**config.mk**
```make
export PLATFORM = asap7
export DESIGN_NAME = fx3_stream_ctrl_flat
export DESIGN_NICKNAME = d
export VERILOG_FILES = /design/src/rtl/fx3_stream_ctrl_pkg.sv /design/src/rtl/fx3_stream_ctrl_if.sv /design/src/rtl/fx3_stream_ctrl_skid.sv /design/src/rtl/fx3_stream_ctrl.sv /design/src/flat_wrapper.sv
export SDC_FILE = /design/constraint.sdc
export NUM_CORES = 1
export LEC_CHECK = 0
export ABC_AREA = 1
export BUFFER_PORTS_ARGS = -buffer_cell BUFx2_ASAP7_75t_R
export CAP_MARGIN = 30
export CELL_PAD_IN_SITES_DETAIL_PLACEMENT = 0
export CELL_PAD_IN_SITES_GLOBAL_PLACEMENT = 1
export CORE_MARGIN = 0.5
export CORE_UTILIZATION = 45
export CORNER = TC
export DETAILED_ROUTE_END_ITERATION = 10
export PLACE_DENSITY = 0.87
export SLEW_MARGIN = 20
export SYNTH_ARGS = -nofsm -noshare
export SYNTH_HDL_FRONTEND = slang
export SYNTH_HIERARCHICAL = 1
export SYNTH_MINIMUM_KEEP_SIZE = 0
export SYNTH_SLANG_ARGS = --single-unit
```
**constraint.sdc**
```tcl
# times in ps, capacitances in fF
create_clock -name i_read_clock -period 268 [get_ports i_read_clock]
set_input_delay 26.8 -clock i_read_clock [delete_from_list [all_inputs] [get_ports i_read_clock]]
set_output_delay 26.8 -clock i_read_clock [all_outputs]
set_load 2 [all_outputs]
```
**src/rtl/fx3_stream_ctrl_pkg.sv**
```systemverilog
// Shared types and constants for the FX3 slave-FIFO streaming controller.
package fx3_stream_ctrl_pkg;
    localparam int unsigned DATA_WIDTH       = 10;
    localparam int unsigned USB_WIDTH        = 16;
    localparam int unsigned PAD_WIDTH        = USB_WIDTH - DATA_WIDTH;
    localparam int unsigned DEF_READ_LATENCY = 1;
    localparam int unsigned SKID_DEPTH       = DEF_READ_LATENCY + 2;

    typedef enum logic [1:0] {StIdle, StStream, StRelease} state_t;

    // Room for every read that can be in flight plus one word held against a stalled FX3.
    function automatic int unsigned skid_depth(input int unsigned read_latency);
        return read_latency + 2;
    endfunction
endpackage

```
**src/rtl/fx3_stream_ctrl_if.sv**
```systemverilog
// Buffer-read and GPIF slave-FIFO signals seen by the streaming controller.
interface fx3_stream_ctrl_if;
    import fx3_stream_ctrl_pkg::*;

    logic                  data_available;
    logic [DATA_WIDTH-1:0] buffer_data;
    logic                  is_reading;
    logic                  fx3_ready;
    logic [USB_WIDTH-1:0]  usb_data;
    logic                  usb_write;

    modport master (
        input  data_available, buffer_data, fx3_ready,
        output is_reading, usb_data, usb_write
    );

    modport slave (
        output data_available, buffer_data, fx3_ready,
        input  is_reading, usb_data, usb_write
    );
endinterface

```
**src/rtl/fx3_stream_ctrl_skid.sv**
```systemverilog
// Small synchronous FIFO absorbing buffer reads still in flight when FX3 stalls.
module fx3_stream_ctrl_skid #(
    parameter int unsigned    DEPTH = 3,
    parameter int unsigned    WIDTH = 16,
    localparam int unsigned   CNT_W = $clog2(DEPTH + 1)
) (
    input  logic             i_clk,
    input  logic             i_rst,
    input  logic             i_push,
    input  logic [WIDTH-1:0] i_data,
    input  logic             i_pop,
    output logic [WIDTH-1:0] o_data,
    output logic [CNT_W-1:0] o_count,
    output logic             o_empty
);
    localparam int unsigned PTR_W = (DEPTH > 1) ? $clog2(DEPTH) : 1;

    logic [WIDTH-1:0] r_mem [DEPTH];
    logic [PTR_W-1:0] r_wr_ptr;
    logic [PTR_W-1:0] r_rd_ptr;
    logic [CNT_W-1:0] r_count;

    function automatic logic [PTR_W-1:0] ptr_inc(input logic [PTR_W-1:0] p);
        return (p == PTR_W'(DEPTH - 1)) ? '0 : p + PTR_W'(1);
    endfunction

    always_ff @(posedge i_clk or posedge i_rst) begin
        if (i_rst) begin
            r_wr_ptr <= '0;
            r_rd_ptr <= '0;
            r_count  <= '0;
        end else begin
            if (i_push) r_wr_ptr <= ptr_inc(r_wr_ptr);
            if (i_pop)  r_rd_ptr <= ptr_inc(r_rd_ptr);
            if (i_push && !i_pop) begin
                r_count <= r_count + CNT_W'(1);
            end else if (i_pop && !i_push) begin
                r_count <= r_count - CNT_W'(1);
            end
        end
    end

    always_ff @(posedge i_clk) begin
        if (i_push) r_mem[r_wr_ptr] <= i_data;
    end

    assign o_data  = r_mem[r_rd_ptr];
    assign o_count = r_count;
    assign o_empty = (r_count == '0);
endmodule

```
**src/rtl/fx3_stream_ctrl.sv**
```systemverilog
// Drains one ping-pong buffer block per dataAvailable and streams it to the FX3 GPIF slave FIFO,
// with read flow control against a skid buffer and an optional counter test pattern.
module fx3_stream_ctrl
    import fx3_stream_ctrl_pkg::*;
#(
    parameter int unsigned BLOCK_WORDS  = 8192,
    parameter int unsigned READ_LATENCY = DEF_READ_LATENCY
) (
    input  logic              i_read_clock,
    input  logic              i_reset,
    input  logic              i_capture_enable,
    input  logic              i_test_mode,
    fx3_stream_ctrl_if.master io_bus,
    output logic              o_block_done,
    output logic              o_busy
);
    localparam int unsigned DEPTH  = skid_depth(READ_LATENCY);
    localparam int unsigned CNT_W  = $clog2(BLOCK_WORDS + 1);
    localparam int unsigned SCNT_W = $clog2(DEPTH + 1);
    localparam int unsigned OCC_W  = $clog2(DEPTH + READ_LATENCY + 1);

    state_t                  r_state;
    state_t                  w_state_next;
    logic [CNT_W-1:0]        r_reads_left;
    logic [CNT_W-1:0]        r_writes_left;
    logic [READ_LATENCY-1:0] r_rd_pipe;
    logic [DATA_WIDTH-1:0]   r_pattern;

    logic                    w_start;
    logic                    w_is_reading;
    logic                    w_ret_valid;
    logic                    w_skid_empty;
    logic                    w_usb_write;
    logic                    w_accept;
    logic                    w_push;
    logic                    w_pop;
    logic [OCC_W-1:0]        w_in_flight;
    logic [SCNT_W-1:0]       w_skid_count;
    logic [USB_WIDTH-1:0]    w_ret_word;
    logic [USB_WIDTH-1:0]    w_skid_head;

    always_ff @(posedge i_read_clock or posedge i_reset) begin
        if (i_reset) r_state <= StIdle;
        else         r_state <= w_state_next;
    end

    // RELEASE waits for the buffer flag to drop so a drained block is never read twice.
    always_comb begin
        w_state_next = r_state;
        unique case (r_state)
            StIdle:    if (i_capture_enable && io_bus.data_available) w_state_next = StStream;
            StStream:  if (r_writes_left == '0) w_state_next = StRelease;
            StRelease: if (!io_bus.data_available) w_state_next = StIdle;
            default:   w_state_next = StIdle;
        endcase
    end

    always_comb begin
        w_is_reading = 1'b0;
        o_block_done = 1'b0;
        o_busy       = 1'b1;
        unique case (r_state)
            StIdle: o_busy = 1'b0;
            StStream: begin
                w_is_reading = (r_reads_left != '0) &&
                               ((OCC_W'(w_skid_count) + w_in_flight) < OCC_W'(DEPTH));
                o_block_done = (r_writes_left == '0);
            end
            default: ;
        endcase
    end

    assign w_start = (r_state == StIdle) && (w_state_next == StStream);

    always_comb begin
        w_in_flight = '0;
        for (int i = 0; i < READ_LATENCY; i++) begin
            w_in_flight = w_in_flight + OCC_W'(r_rd_pipe[i]);
        end
    end

    always_ff @(posedge i_read_clock or posedge i_reset) begin
        if (i_reset) begin
            r_reads_left  <= '0;
            r_writes_left <= '0;
        end else if (w_start) begin
            r_reads_left  <= CNT_W'(BLOCK_WORDS);
            r_writes_left <= CNT_W'(BLOCK_WORDS);
        end else begin
            if (w_is_reading) r_reads_left  <= r_reads_left - CNT_W'(1);
            if (w_accept)     r_writes_left <= r_writes_left - CNT_W'(1);
        end
    end

    // Pattern advances per word entering the output path; order is preserved, so it tracks accepts.
    always_ff @(posedge i_read_clock or posedge i_reset) begin
        if (i_reset) begin
            r_rd_pipe <= '0;
            r_pattern <= '0;
        end else begin
            r_rd_pipe[0] <= w_is_reading;
            for (int i = 1; i < READ_LATENCY; i++) begin
                r_rd_pipe[i] <= r_rd_pipe[i-1];
            end
            if (w_ret_valid) r_pattern <= r_pattern + DATA_WIDTH'(1);
        end
    end

    assign w_ret_valid = r_rd_pipe[READ_LATENCY-1];
    assign w_ret_word  = {{PAD_WIDTH{1'b0}}, (i_test_mode ? r_pattern : io_bus.buffer_data)};

    // Returning data bypasses an empty skid so the first write follows the read by READ_LATENCY.
    assign w_usb_write = !w_skid_empty || w_ret_valid;
    assign w_accept    = w_usb_write && io_bus.fx3_ready;
    assign w_pop       = !w_skid_empty && io_bus.fx3_ready;
    assign w_push      = w_ret_valid && !(w_skid_empty && io_bus.fx3_ready);

    fx3_stream_ctrl_skid #(
        .DEPTH (DEPTH),
        .WIDTH (USB_WIDTH)
    ) u_skid (
        .i_clk   (i_read_clock),
        .i_rst   (i_reset),
        .i_push  (w_push),
        .i_data  (w_ret_word),
        .i_pop   (w_pop),
        .o_data  (w_skid_head),
        .o_count (w_skid_count),
        .o_empty (w_skid_empty)
    );

    assign io_bus.is_reading = w_is_reading;
    assign io_bus.usb_write  = w_usb_write;
    assign io_bus.usb_data   = !w_usb_write ? '0 : (w_skid_empty ? w_ret_word : w_skid_head);
endmodule

```
**src/flat_wrapper.sv**
```systemverilog
// flat-port wrapper written by rule: the top's interface ports become plain ports
module fx3_stream_ctrl_flat import fx3_stream_ctrl_pkg::*;
#(
    parameter int unsigned BLOCK_WORDS  = 8192,
    parameter int unsigned READ_LATENCY = DEF_READ_LATENCY
)
  (i_read_clock, i_reset, i_capture_enable, i_test_mode, o_block_done, o_busy, io_bus_data_available, io_bus_buffer_data, io_bus_fx3_ready, io_bus_is_reading, io_bus_usb_data, io_bus_usb_write);
  fx3_stream_ctrl_if io_bus_i ();
  input  logic i_read_clock;
  input  logic i_reset;
  input  logic i_capture_enable;
  input  logic i_test_mode;
  output logic o_block_done;
  output logic o_busy;
  input wire logic [$bits(io_bus_i.data_available)-1:0] io_bus_data_available;
  input wire logic [$bits(io_bus_i.buffer_data)-1:0] io_bus_buffer_data;
  input wire logic [$bits(io_bus_i.fx3_ready)-1:0] io_bus_fx3_ready;
  output wire logic [$bits(io_bus_i.is_reading)-1:0] io_bus_is_reading;
  output wire logic [$bits(io_bus_i.usb_data)-1:0] io_bus_usb_data;
  output wire logic [$bits(io_bus_i.usb_write)-1:0] io_bus_usb_write;
  assign io_bus_i.data_available = io_bus_data_available;
  assign io_bus_i.buffer_data = io_bus_buffer_data;
  assign io_bus_i.fx3_ready = io_bus_fx3_ready;
  assign io_bus_is_reading = io_bus_i.is_reading;
  assign io_bus_usb_data = io_bus_i.usb_data;
  assign io_bus_usb_write = io_bus_i.usb_write;
  fx3_stream_ctrl #(.BLOCK_WORDS(BLOCK_WORDS), .READ_LATENCY(READ_LATENCY)) u_core (.i_read_clock(i_read_clock), .i_reset(i_reset), .i_capture_enable(i_capture_enable), .i_test_mode(i_test_mode), .io_bus(io_bus_i), .o_block_done(o_block_done), .o_busy(o_busy));
endmodule
```
# Word level (Yosys, flattened, before mapping)

Memories as Yosys holds them, arrays and structs flattened.
Cells that the tools add are included.

Register bits after elaboration: 47
Bits in latches: 0
Memory bits (writable): 30
Bits in read-only memories: 0
Bits of input ports: 16
Output and inout bits: 20
Logic and storage cells: 64
Memories kept: 1

Add/subtract/negate cells: 8
Multipliers: 0
Divide/modulo/power cells: 0
$lt $le $gt $ge: 1
Equality and inequality tests: 5
Shifts and indexed selects: 0
Mux-type cells: 20
Bitwise gates (word level): 0
Reduce and logical (&&, ||, !) cells: 21

Memories:

| memory              | words | width | read ports | clocked after Yosys merged registers in | wr ports | line                       | source |
|---|---|---|---|---|---|---|---|
| u_core.u_skid.r_mem | 3     | 10    | 1          | 0                                       | 1        | fx3_stream_ctrl_skid.sv:18 | `logic [WIDTH-1:0] r_mem [DEPTH];` |

Operators by type and width:

| cell                                                | number |
|---|---|
| two-way mux 14 bit                                  | 4 |
| two-way mux 16 bit                                  | 2 |
| subtractor 14 x 1 -> 14 bit (second input constant) | 2 |
| logical NOT 14 bit                                  | 1 |
| two-way mux 2 bit                                   | 7 |
| nonzero test 14 bit                                 | 1 |
| adder 10 x 1 -> 10 bit (second input constant)      | 1 |
| two-way mux 10 bit                                  | 1 |
| logical AND 1 bit                                   | 9 |
| adder 2 x 1 -> 2 bit (second input constant)        | 3 |
| == test 2 bit (second input constant)               | 3 |
| one-hot mux 2 bit (3 select lines)                  | 1 |
| nonzero test 2 bit                                  | 3 |
| two-way mux 1 bit                                   | 5 |
| == test 2 x 1 -> 1 bit (second input constant)      | 2 |
| logical NOT 1 bit                                   | 4 |
| logical NOT 2 bit                                   | 2 |
| adder 2 x 1 -> 3 bit                                | 1 |
| < comparator 3 x 2 -> 1 bit (second input constant) | 1 |
| subtractor 2 x 1 -> 2 bit (second input constant)   | 1 |
| logical OR 1 bit                                    | 1 |

# Logic depth before layout (Yosys ltp)

Gate-level depths: netlist of run 1.

Depth after elaboration: 8
Mapped depth: 9
Depth with buffers taken out: 8

# Modules after synthesis

Netlist of run 1, hierarchy kept.

Modules (own cells, without submodules):

| module               | instances | cells an instance | area an instance (µm²) |
|---|---|---|---|
| fx3_stream_ctrl      | 1         | 313               | 42.224 |
| fx3_stream_ctrl_skid | 1         | 294               | 38.389 |

# Worst setup path before layout of run 1

No wires, ideal clock.

Path type: register -> register
Start point: reg u_core.r_reads_left[0]
End point: reg u_core.r_reads_left[13]
Setup time: 20.5 ps
Data arrival time: 273.2 ps
Required time: 247.5 ps
Slack: -25.6 ps
Cell stages (with the launch flop): 8
Clock period less this slack: 293.6 ps
Cell sequence: DFFASRHQNx1 > NAND2x2 > NOR2x2 > NAND2x2 > OAI21x1 > NAND2x2 > NOR2x2 > NOR2x2

Word-level cells in the longest chain between the ends: 4

RTL lines:

| item                                                                                | line                  | source |
|---|---|---|
| start, declared                                                                     | fx3_stream_ctrl.sv:24 | `logic [CNT_W-1:0] r_reads_left;` |
| start signal, assigned                                                              | fx3_stream_ctrl.sv:87 | `r_reads_left <= CNT_W'(BLOCK_WORDS);` |
| start signal, assigned                                                              | fx3_stream_ctrl.sv:90 | `if (w_is_reading) r_reads_left <= r_reads_left - CNT_W'(1);` |
| parallel branches: the longest is 4 deep, another holds subtractor 14 x 1 -> 14 bit | n/a                   |  |

Parallel ways; which one is timed is not known. The select of a mux whose other input is x is not followed.
A chain may end at the register's enable or synchronous reset.

# Worst setup path in the final report of run 1

Start point: reg u_core.u_skid.r_rd_ptr[1]
End point: out io_bus_usb_data[2]

Word-level cells in the longest chain between the ends: 3

RTL lines:

| item                             | line                       | source |
|---|---|---|
| start, declared                  | fx3_stream_ctrl_skid.sv:20 | `logic [PTR_W-1:0] r_rd_ptr;` |
| start signal, assigned           | fx3_stream_ctrl_skid.sv:34 | `if (i_pop) r_rd_ptr <= ptr_inc(r_rd_ptr);` |
| memory read (3 x 10 bit)         | n/a                        |  |
| via u_core.w_skid_head[2]        | fx3_stream_ctrl.sv:40      | `logic [USB_WIDTH-1:0] w_skid_head;` |
| two-way mux 16 bit (2 in series) | fx3_stream_ctrl.sv:134     | `assign io_bus.usb_data = !w_usb_write ? '0 : (w_skid_empty ? w_ret_word : w_skid_head);` |
| end, declared                    | flat_wrapper.sv:19         | `output wire logic [$bits(io_bus_i.usb_data)-1:0] io_bus_usb_data;` |

The timed path passes the listed nets, and every way through them passes these cells.

==> results of run 1 <==
==> worst paths after layout <==
path / slack, ps / startpoint / to / cells after the start
worst max register to register: 6 / u_core/u_skid/o_count[0] / u_core/r_reads_left[6] / 10
worst max-delay path: -50 / u_core/u_skid/r_rd_ptr[1] / io_bus_usb_data[2] / 7
worst min register to register: 51 / u_core/u_skid/r_mem[0][4] / u_core/u_skid/r_mem[0][4] / 1
min in group asynchronous: 11 / i_reset / u_core/u_skid/r_rd_ptr[0] / 5
worst min-delay path: 5 / io_bus_buffer_data[2] / u_core/u_skid/r_mem[0][2] / 4
max in group asynchronous: 212 / i_reset / u_core/r_pattern[9] / 4
==> per-stage QoR <==
stage	cells	worst slack, ps
detailed placement	816	-8.098
global route	874	-60.91
global placement	816	-0.8541
finish	874	-49.55
CTS	851	-51.14
floorplan	663	-25.62
==> metal layers <==
layer	vias to the layer above	routed length [µm]	global-route usage, %
M7	-	0	0
M1	2191	-	-
M2	3014	551	18.55
M6	0	0	0
M4	21	74	2.429
M5	0	21	1.579
M3	171	779	19.06
==> cell families after synthesis <==
family | share of synthesized area (%)
AOI/OAI and AO/OA | 25.97
DFF | 39.46
and+or+nand+nor | 22.16
buffers and inverters | 8.464
other | 0.1628
xor gates and xnor gates | 3.780
==> worst max-delay path, cell delays in order (launching register included) <==
cell and delay [ps]:
DFFASRHQNx1 70, BUFx3 27, NAND2x2 18, BUFx6f 25, OA21x2 24, OAI21x1 10
AO22x1 28, BUFx3 21
==> cell type report <==
| type | count | area (µm²) | area share (%) |
|---|---|---|---|
| Tie cell | 59 | 2.581 | 2.607 |
| Tap cell | 98 | 2.858 | 2.887 |
| Timing Repair Buffer | 121 | 12.00 | 12.12 |
| Multi-Input combinational cell | 388 | 43.35 | 43.79 |
| Clock inverter | 3 | 0.2479 | 0.2504 |
| Clock buffer | 13 | 1.735 | 1.753 |
| Sequential cell | 95 | 31.81 | 32.14 |
| Inverter | 97 | 4.403 | 4.448 |
==> report_power, final <==
group          internal, W  switching, W  total [W]
logic             0.000849       0.00100    0.00185
registers         0.000723      0.000143   0.000867
clock network     0.000128      0.000144   0.000273
==> cells in the mapped netlist, types with 7 or more instances <==
cell type / count
AOI21x1: 16
OA21x2: 30
DFFHQNx1: 48
INVx1: 95
AO22x1: 10
NOR2x2: 7
OAI21x1: 118
AND2x2: 17
NAND2x1: 94
BUFx3: 8
BUFx2: 8
DFFASRHQNx1: 47
AO21x1: 9
XOR2x2: 15
NAND3x1: 8
NOR2x1: 37
==> state kept, by name (all words and copies together) (netlist names) <==
register                cells
u_core/r_pattern           10
u_core/u_skid/o_count       2
u_core/r_writes_left       14
u_core/u_skid/r_wr_ptr      2
u_core/u_skid/r_mem        48
u_core/u_skid/r_rd_ptr      2
u_core/r_state              2
u_core/r_rd_pipe            1
u_core/r_reads_left        14
==> timing repair <==
item,4_1_cts,5_1_grt
setup buffers,13,20
hold buffers,6,0
gates resized for setup,11,55
hold endpoints to repair,10,0
pin swaps,12,13
endpoints found under the setup margin,39,52
cloned,0,3
==> flow_metrics.env, run 1 <==
export IMPL_post_drt_via_cell_ratio=6.175
export IMPL_first_pass_iters=3
export IMPL_antennaDiodeCount=0
export IMPL_syn2layout_area_growth_pct=22.79
export IMPL_crit_arrival_ps=291
export IMPL_h_tree_depth=3
export IMPL_cp_start_kind="register"
export IMPL_cts_root_buf="BUFx4"
export IMPL_drive_gt1_share_pct=31.96
export IMPL_drv_slew=0
export IMPL_seq_area_frac_synth_pct=39.46
export IMPL_final_cell_area_um2=98.98
export IMPL_worstSetupEndpointType="primary output"
export IMPL_skew_ps=5.351
export IMPL_ys_warnings_count=34
export IMPL_avgSynthCellArea_um2=0.1328
export IMPL_dp_hpwl_um=1015
export IMPL_dr_total_vias=5397
export IMPL_dieArea_um2=206.9
export IMPL_ctsLongestPathBuffers=2
export IMPL_grt_pass1_vias=5239
export IMPL_outcome="complete, but fails checks"
export IMPL_utilization_pct=56.09
export IMPL_layout_nets=787
export IMPL_initial_core_util_pct=45.68
export IMPL_syn_area_um2=80.61
export IMPL_post_dp_cell_area_um2=90.86
export IMPL_fmax_ghz=3.149
export IMPL_finalSetupViolCount=18
export IMPL_rsz0062_at_grt="true"
export IMPL_syn_inst=607
export IMPL_drcViolationCount=0
export IMPL_holdWs_ps=4.577
export IMPL_worstSetupPathType="register to primary output"
export IMPL_pin_count=36
export IMPL_post_drt_wl_per_cell_um=1.632
export IMPL_finalCritPeriodShare_pct=118.5
export IMPL_die_x_um=14.38
export IMPL_synthFlopType="DFFHQNx1"
export IMPL_fillers=919
export IMPL_final_cell_mix="OAI21x1, INVx1, BUFx3, NAND2x1, DFFHQNx1"
export IMPL_gp_congestion=0.5527
export IMPL_cp_required_ps=241
export IMPL_die_h_um=14.38
export IMPL_final_antenna_net_count=0
export IMPL_clkSinkCount=95
export IMPL_hold_violations=0
export IMPL_grt_ovfl_total=0
export IMPL_clk_latency_ps=67
export IMPL_layout_commonest_cell="OAI21x1"
export IMPL_grt_pass1_wl_um=2326
export IMPL_yosysTopAreaCellShare_pct=22.10
export IMPL_io_buffers=35
export IMPL_power_w=0.002991
export IMPL_cp_max_fo=8
export IMPL_gr_usage_all_layers_pct=8.617
export IMPL_layout_min_cycle_time_ps=317.5
export IMPL_num_rows=49
export IMPL_drt_iter0_drc=104
export IMPL_slew_headroom_pct=58.09
export IMPL_ys_seq_elements=95
export IMPL_static_leakage_power_nw=76.61
export IMPL_coreArea_um2=176.5
export IMPL_maxCapViolations=0
export IMPL_synthDistinctLibCells=30
export IMPL_clkTransAtPathRegs_ps=30
export IMPL_tightestPinTransition_ps=134.1
export IMPL_async_reset_ff_share_pct=49.47
export IMPL_synth_top_area_cell="DFFASRHQNx1"
export IMPL_hold_path_class="input port to register"
export IMPL_vdd_drop_max_mv=8.301
export IMPL_powerDensity_mw_per_mm2=30220
export IMPL_grt_max_degree=42
export IMPL_numCtsBuffers=9
export IMPL_tns_ps=-744.5
export IMPL_drt_total_wl_um=1426
export IMPL_fin_ws_ps=-49.55
export IMPL_violations="setup timing"
export IMPL_synth_area_leaders="DFFASRHQNx1, DFFHQNx1, OAI21x1"
export IMPL_cts_tree="done"
(Power assumes the default switching activity.)
==> run 2: changes to the inputs <==
CORE_MARGIN = 2   (was 0.5)
==> run 2 against run 1 <==
- the flow still finishes with violations (setup timing)
- critical path depth stayed put
- sequential power is 1% higher
- clock skew is 0.50 ps higher
- register-to-register slack hardly changed
- final cell count is 0.92% lower
- count of clock-buffer cells in the layout is 3 lower
- hold slack worse by 0.95 ps
- via count is 0.13% higher
- core utilization is 0.50 points higher
- routed wire length is 2.9% higher
==> flow_metrics.env, run 2 (synthesized netlist as in run 1, its figures left out) <==
export IMPL_outcome="complete, but fails checks"
export IMPL_violations="setup timing"
export IMPL_clk_latency_ps=69
export IMPL_tightestPinTransition_ps=133.4
export IMPL_finalSetupViolCount=18
export IMPL_cts_tree="done"
export IMPL_r2r_cells=11
export IMPL_num_rows=48
export IMPL_powerDensity_mw_per_mm2=29840
export IMPL_drt_iter0_drc=98
export IMPL_vdd_drop_max_mv=9.650
export IMPL_worstSetupPathType="register to primary output"
export IMPL_pre_cts_ws_ps=-2.715
export IMPL_cp_max_fo=8
export IMPL_hold_violations=0
export IMPL_die_h_um=17.38
export IMPL_dr_total_vias=5404
export IMPL_skew_ps=5.855
export IMPL_pin_count=36
export IMPL_tns_ps=-778.7
export IMPL_p_seq_share_pct=30.1
export IMPL_power_w=0.002908
export IMPL_final_cell_area_um2=97.44
export IMPL_endpoint="io_bus_usb_data[8]"
export IMPL_fin_ws_ps=-50.94
export IMPL_first_pass_iters=4
export IMPL_slew_headroom_pct=58.33
export IMPL_slowest_stage="DFFASRHQNx1"
export IMPL_p_sw_share_pct=44.11
export IMPL_cp_required_ps=241
export IMPL_coreArea_um2=172.2
export IMPL_io_buffers=35
export IMPL_largest_reg_flops=48
export IMPL_worstSetupEndpointType="primary output"
export IMPL_timing_rr_start="u_core/u_skid/o_count[0]"
export IMPL_hold_path_class="input port to register"
export IMPL_syn2layout_area_growth_pct=20.87
export IMPL_layout_commonest_cell="OAI21x1"
export IMPL_drive_gt1_share_pct=30.13
export IMPL_maxCapViolations=0
export IMPL_clkTransAtPathRegs_ps=31
export IMPL_r2r_end="u_core/r_reads_left[10]"
export IMPL_timing_critical_path_from="u_core/u_skid/r_rd_ptr[1]"
export IMPL_ctsLongestPathBuffers=2
export IMPL_cts_root_buf="BUFx4"
export IMPL_final_cell_mix="OAI21x1, INVx1, NAND2x1, BUFx3, DFFHQNx1"
export IMPL_grt_ovfl_total=0
export IMPL_clkSinkCount=95
export IMPL_drv_slew=0
export IMPL_numCtsBuffers=9
export IMPL_finalCritPeriodShare_pct=119.0
export IMPL_worst_path_stages=7
export IMPL_rsz0062_at_grt="true"
export IMPL_h_tree_depth=3
export IMPL_p_int_w=0.001625
export IMPL_power_frac_clock_pct=9.4
export IMPL_layout_nets=781
export IMPL_crit_buf_inv=3
export IMPL_crit_path_cell_trace="INVx2, BUFx6f, NAND2x1, OA21x2, OAI21x1, AO22x1, BUFx2"
export IMPL_cp_start_kind="register"
export IMPL_antennaDiodeCount=0
export IMPL_layout_min_cycle_time_ps=318.9
export IMPL_grt_pass1_wl_um=2407
export IMPL_final_antenna_net_count=0
export IMPL_post_dp_cell_area_um2=90.95
export IMPL_grt_max_degree=42
export IMPL_fmax_ghz=3.135
export IMPL_top_register="u_core/u_skid/r_mem"
export IMPL_grt_pass1_vias=5202
export IMPL_die_x_um=17.38
export IMPL_gr_usage_all_layers_pct=6.053
export IMPL_critical_path_top_delay_family="flip-flops"
export IMPL_drt_total_wl_um=1467
export IMPL_initial_core_util_pct=46.82
export IMPL_utilization_pct=56.60
export IMPL_crit_arrival_ps=292
export IMPL_crit_path_max_incr_delay_ps=74
export IMPL_post_drt_wl_per_cell_um=1.694
export IMPL_dieArea_um2=302.2
export IMPL_post_drt_via_cell_ratio=6.240
export IMPL_biggestRegsByFlops="u_core/u_skid/r_mem (48), u_core/r_reads_left (14), u_core/r_writes_left (14)"
export IMPL_static_leakage_power_nw=72.83
export IMPL_rrSetupSlack_ps=6
export IMPL_p_comb_share_pct=60.5
export IMPL_dp_hpwl_um=1097
export IMPL_gp_congestion=0.5328
export IMPL_switchingPower_w=0.001283
export IMPL_drcViolationCount=0
## run 2: cell types whose count changed in the layout (fill, tap and decap cells not counted), moves of 4 or more
| cell | change |
|---|---|
| BUFx6f | -4 |
| NAND2x1 | +6 |
| BUFx10 | -4 |
| BUFx2 | +10 |
| BUFx3 | -10 |
| NAND2x2 | -6 |
## run 2: power by group through the flow
stage          Clock [W]  Sequential [W]  Combinational (W)
6_report        0.000272        0.000876            0.00176
4_1_cts         0.000276        0.000879            0.00169
3_5_place_dp           0        0.000898            0.00160
3_3_place_gp           0        0.000893            0.00157
2_1_floorplan          0        0.000891            0.00132
5_1_grt         0.000290        0.000888            0.00185
## run 2: worst register-to-register path, stage by stage, from the launching register on
cell         delay [ps]
DFFASRHQNx1          67
BUFx3                27
INVx3                 9
INVx2                 7
NAND2x1               8
AOI21x1              16
OAI21x1              22
INVx5                12
BUFx3                20
BUFx12f              22
OAI21x1              22
NAND2x1              12
## run 2: what timing repair did
action,CTS,global route
gates resized for setup,31,12
gates cloned,1,0
setup endpoints to repair,25,39
endpoints found under the hold margin,18,5
hold buffers,7,5
setup buffers,8,12
pin swaps,9,1
## run 2: per-stage QoR
stage / hold slack, ps / cells
after floorplan: 18.35 / 663
after global placement: 41.18 / 817
after detailed placement: 41.41 / 817
after CTS: 0.4625 / 849
after global routing: 0.1696 / 866
final: 3.627 / 866
## run 2: layer usage
layer  part of all wire (%)  wire length, µm  track usage [%]  vias up
M1                        -                -                -     2179
M2                       39              572            12.86     3006
M3                       53              775            13.09      192
M4                      5.7               84            1.514       27
M5                      2.4               35            1.680        0
M6                        0                0                0        0
M7                        0                0                0        -
## run 2: cell type report
class | instances | area [µm²]
clock buffer | 10 | 1.356
fill | 868 | 74.72
tap | 96 | 2.799
timing repair buffer | 115 | 10.60
inverter | 97 | 4.374
multi-input combinational | 388 | 42.89
clock inverter | 6 | 1.021
tie | 59 | 2.581
sequential | 95 | 31.81
## run 2: worst min path at each step
stage                                      from                   endpoint  cells past startpoint
after floorplan                         i_reset   u_core/u_skid/o_count[0]                      1
after global placement                  i_reset  u_core/u_skid/r_wr_ptr[0]                      2
after detailed placement                i_reset  u_core/u_skid/r_wr_ptr[0]                      2
after CTS                 io_bus_buffer_data[7]  u_core/u_skid/r_mem[0][7]                      4
after global routing      io_bus_buffer_data[5]  u_core/u_skid/r_mem[0][5]                      4
final                     io_bus_buffer_data[5]  u_core/u_skid/r_mem[0][5]                      4
==> run 3: changes to the inputs <==
GPL_TIMING_DRIVEN = 0   (was unset)
HOLD_SLACK_MARGIN = 8.0   (was unset)
==> run 3 against run 2 <==
- the run still ends with setup timing unresolved
- count of clock-buffer cells in the layout rose by 3
- routed wire length rose by 11%
- die area did not move
- total power rose by 9.3%
- via count rose by 4.9%
- core utilization rose by 4.0 points
- maximum frequency rose by 2.5%
- hold slack improved by 9.6 ps
- non-clock buffer count rose by 41
- global-route usage rose by 0.57 points
- worst setup slack improved by 7.6 ps
==> flow_metrics.env, run 3 (synthesized netlist as in run 1, its figures left out) <==
export IMPL_antennaDiodeCount=0
export IMPL_largest_reg_flops=48
export IMPL_dieArea_um2=302.2
export IMPL_maxCapViolations=0
export IMPL_skew_ps=4.768
export IMPL_num_rows=48
export IMPL_drv_slew=0
export IMPL_use_m2_pct=14.55
export IMPL_io_buffers=34
export IMPL_clkSinkCount=95
export IMPL_die_h_um=17.38
export IMPL_slew_headroom_pct=77.28
export IMPL_cp_start_kind="register"
export IMPL_worstSetupEndpointType="primary output"
export IMPL_ctsLongestPathBuffers=2
export IMPL_finalSetupViolCount=56
export IMPL_dr_total_vias=5669
export IMPL_final_antenna_net_count=0
export IMPL_final_cells=908
export IMPL_layout_min_cycle_time_ps=311.3
export IMPL_violations="setup timing"
export IMPL_coreArea_um2=172.2
export IMPL_rsz0062_at_grt="true"
export IMPL_r2r_cells=10
export IMPL_post_drt_wl_per_cell_um=1.793
export IMPL_numCtsBuffers=9
export IMPL_hold_start="io_bus_data_available"
export IMPL_finalCritPeriodShare_pct=116.2
export IMPL_powerDensity_mw_per_mm2=30470
export IMPL_h_tree_depth=3
export IMPL_post_drt_via_cell_ratio=6.243
export IMPL_crit_buf_inv=3
export IMPL_timing_rr_start="u_core/u_skid/o_count[1]"
export IMPL_grt_use_m4_pct=1.941
export IMPL_hold_violations=0
export IMPL_gp_congestion=0.5199
export IMPL_outcome="complete, but fails checks"
export IMPL_cp_max_fo=7
export IMPL_drt_total_wl_um=1628
export IMPL_final_cell_mix="OAI21x1, INVx1, NAND2x1, BUFx3, DFFHQNx1"
export IMPL_top_register="u_core/u_skid/r_mem"
export IMPL_gr_usage_all_layers_pct=6.626
export IMPL_hold_path_class="input port to register"
export IMPL_drt_iter0_drc=49
export IMPL_crit_top_cell="BUFx6f"
export IMPL_fillers=874
export IMPL_slowest_stage="DFFASRHQNx1"
export IMPL_vdd_drop_max_mv=9.258
export IMPL_fin_ws_ps=-43.30
export IMPL_layout_commonest_cell="OAI21x1"
export IMPL_cts_tree="done"
export IMPL_drcViolationCount=0
export IMPL_fmax_ghz=3.212
export IMPL_cp_required_ps=241
export IMPL_grt_pass1_wl_um=2620
export IMPL_die_x_um=17.38
export IMPL_crit_arrival_ps=285
export IMPL_first_pass_iters=3
export IMPL_rrSetupSlack_ps=-18
export IMPL_pin_count=36
export IMPL_pre_cts_ws_ps=-52.97
export IMPL_tightestPinTransition_ps=72.70
export IMPL_clkTransAtPathRegs_ps=27
export IMPL_m3_usage_pct=14.19
export IMPL_drive_gt1_share_pct=35.96
export IMPL_cts_root_buf="BUFx4"
export IMPL_worstSetupPathType="register to primary output"
export IMPL_biggestRegsByFlops="u_core/u_skid/r_mem (48), u_core/r_reads_left (14), u_core/r_writes_left (14)"
export IMPL_grt_pass1_vias=5508
export IMPL_syn2layout_area_growth_pct=29.35
export IMPL_busiest_layer="M2"
export IMPL_dp_hpwl_um=1108
export IMPL_grt_max_degree=17
export IMPL_layout_nets=823
export IMPL_crit_path_max_incr_delay_ps=64
export IMPL_place_inst=795
export IMPL_initial_core_util_pct=46.82
export IMPL_crit_path_cell_trace="BUFx6f, NAND2x2, BUFx6f, OA21x2, OAI21x1, AO22x2, BUFx6f"
export IMPL_min_path_cells=5
export IMPL_clk_latency_ps=67
export IMPL_grt_ovfl_total=0
export IMPL_critical_path_top_delay_family="buffers and inverters"
export IMPL_worstHoldEndpoint="u_core/r_state[1]"
export IMPL_static_leakage_power_nw=85.53
export IMPL_r2r_end="u_core/u_skid/r_wr_ptr[1]"
run 3: changes by cell type in the layout (fill, tap and decap cells not counted), sizes merged:
| cell | change |
|---|---|
| CKINVDC | -2 |
| BUF | +44 |
| NOR2 | +1 |
| INV | -1 |
run 3: how the worst max path moves through the flow:
stage / from / to / slack, ps / depth (start not counted)
6_report: u_core/u_skid/r_rd_ptr[1] / io_bus_usb_data[4] / -43 / 7
3_3_place_gp: u_core/r_reads_left[0] / u_core/r_reads_left[13] / -48 / 7
4_1_cts: u_core/u_skid/r_rd_ptr[1] / io_bus_usb_data[9] / -41 / 7
5_1_grt: u_core/u_skid/r_rd_ptr[1] / io_bus_usb_data[4] / -56 / 7
2_1_floorplan: u_core/r_reads_left[0] / u_core/r_reads_left[13] / -26 / 7
3_5_place_dp: u_core/r_reads_left[0] / u_core/r_reads_left[13] / -53 / 7
run 3: stage by stage:
| stage | setup TNS [ps] | total power (W) | util [%] | hold WS [ps] | area, µm² |
|---|---|---|---|---|---|
| 2_1_floorplan | -222.0 | 0.002214 | - | 18.35 | 83.62 |
| 4_1_cts | -691.9 | 0.003061 | 58.73 | 11.24 | 101.1 |
| 6_report | -1030 | 0.003178 | 60.57 | 13.19 | 104.3 |
| 3_5_place_dp | -1235 | 0.002453 | 51.88 | 41.22 | 89.32 |
| 5_1_grt | -1717 | 0.003297 | 60.57 | 9.477 | 104.3 |
| 3_3_place_gp | -1021 | 0.002422 | 51.63 | 40.21 | 88.89 |
run 3: cell type report:
type	instances	area, µm²	share of cell area, %
Multi-Input combinational cell	389	43.73	41.93
Sequential cell	95	31.81	30.51
Timing Repair Buffer	133	13.27	12.72
Inverter	97	4.549	4.362
Buffer	23	3.485	3.342
Tap cell	96	2.799	2.685
Tie cell	59	2.581	2.475
Clock buffer	13	1.808	1.734
Clock inverter	3	0.2479	0.2377
run 3: worst reg2reg max path: cells and delay by family, from the launching register on:
family	cells	stage delay (ps)
AO/OA/AOI/OAI	2	23
flip-flops	1	68
buffers and inverters	6	115
AND/OR/NAND/NOR	2	59
run 3: per-layer routing:
metal / routed length, µm / vias up
M1: - / 2264
M3: 863 / 216
M2: 636 / 3163
M5: 22 / 0
M6: 0 / 0
M7: 0 / -
M4: 106 / 26
run 3: repair_timing:
| item | in CTS | in global routing |
|---|---|---|
| pin swaps | 23 | 30 |
| setup buffers | 57 | 19 |
| endpoints found under the setup margin | 77 | 81 |
| gates cloned | 5 | 1 |
| hold buffers | 17 | 0 |
| endpoints found under the hold margin | 61 | 0 |
| gates resized for setup | 83 | 40 |
run 3: report_power, final:
group / total, W / leakage [nW] / switching (W) / internal [W]
logic: 0.00204 / 64.0 / 0.00107 / 0.000968
registers: 0.000862 / 18.8 / 0.000139 / 0.000723
clock network: 0.000280 / 2.69 / 0.000145 / 0.000135
total: 0.00318 / 85.5 / 0.00135 / 0.00183
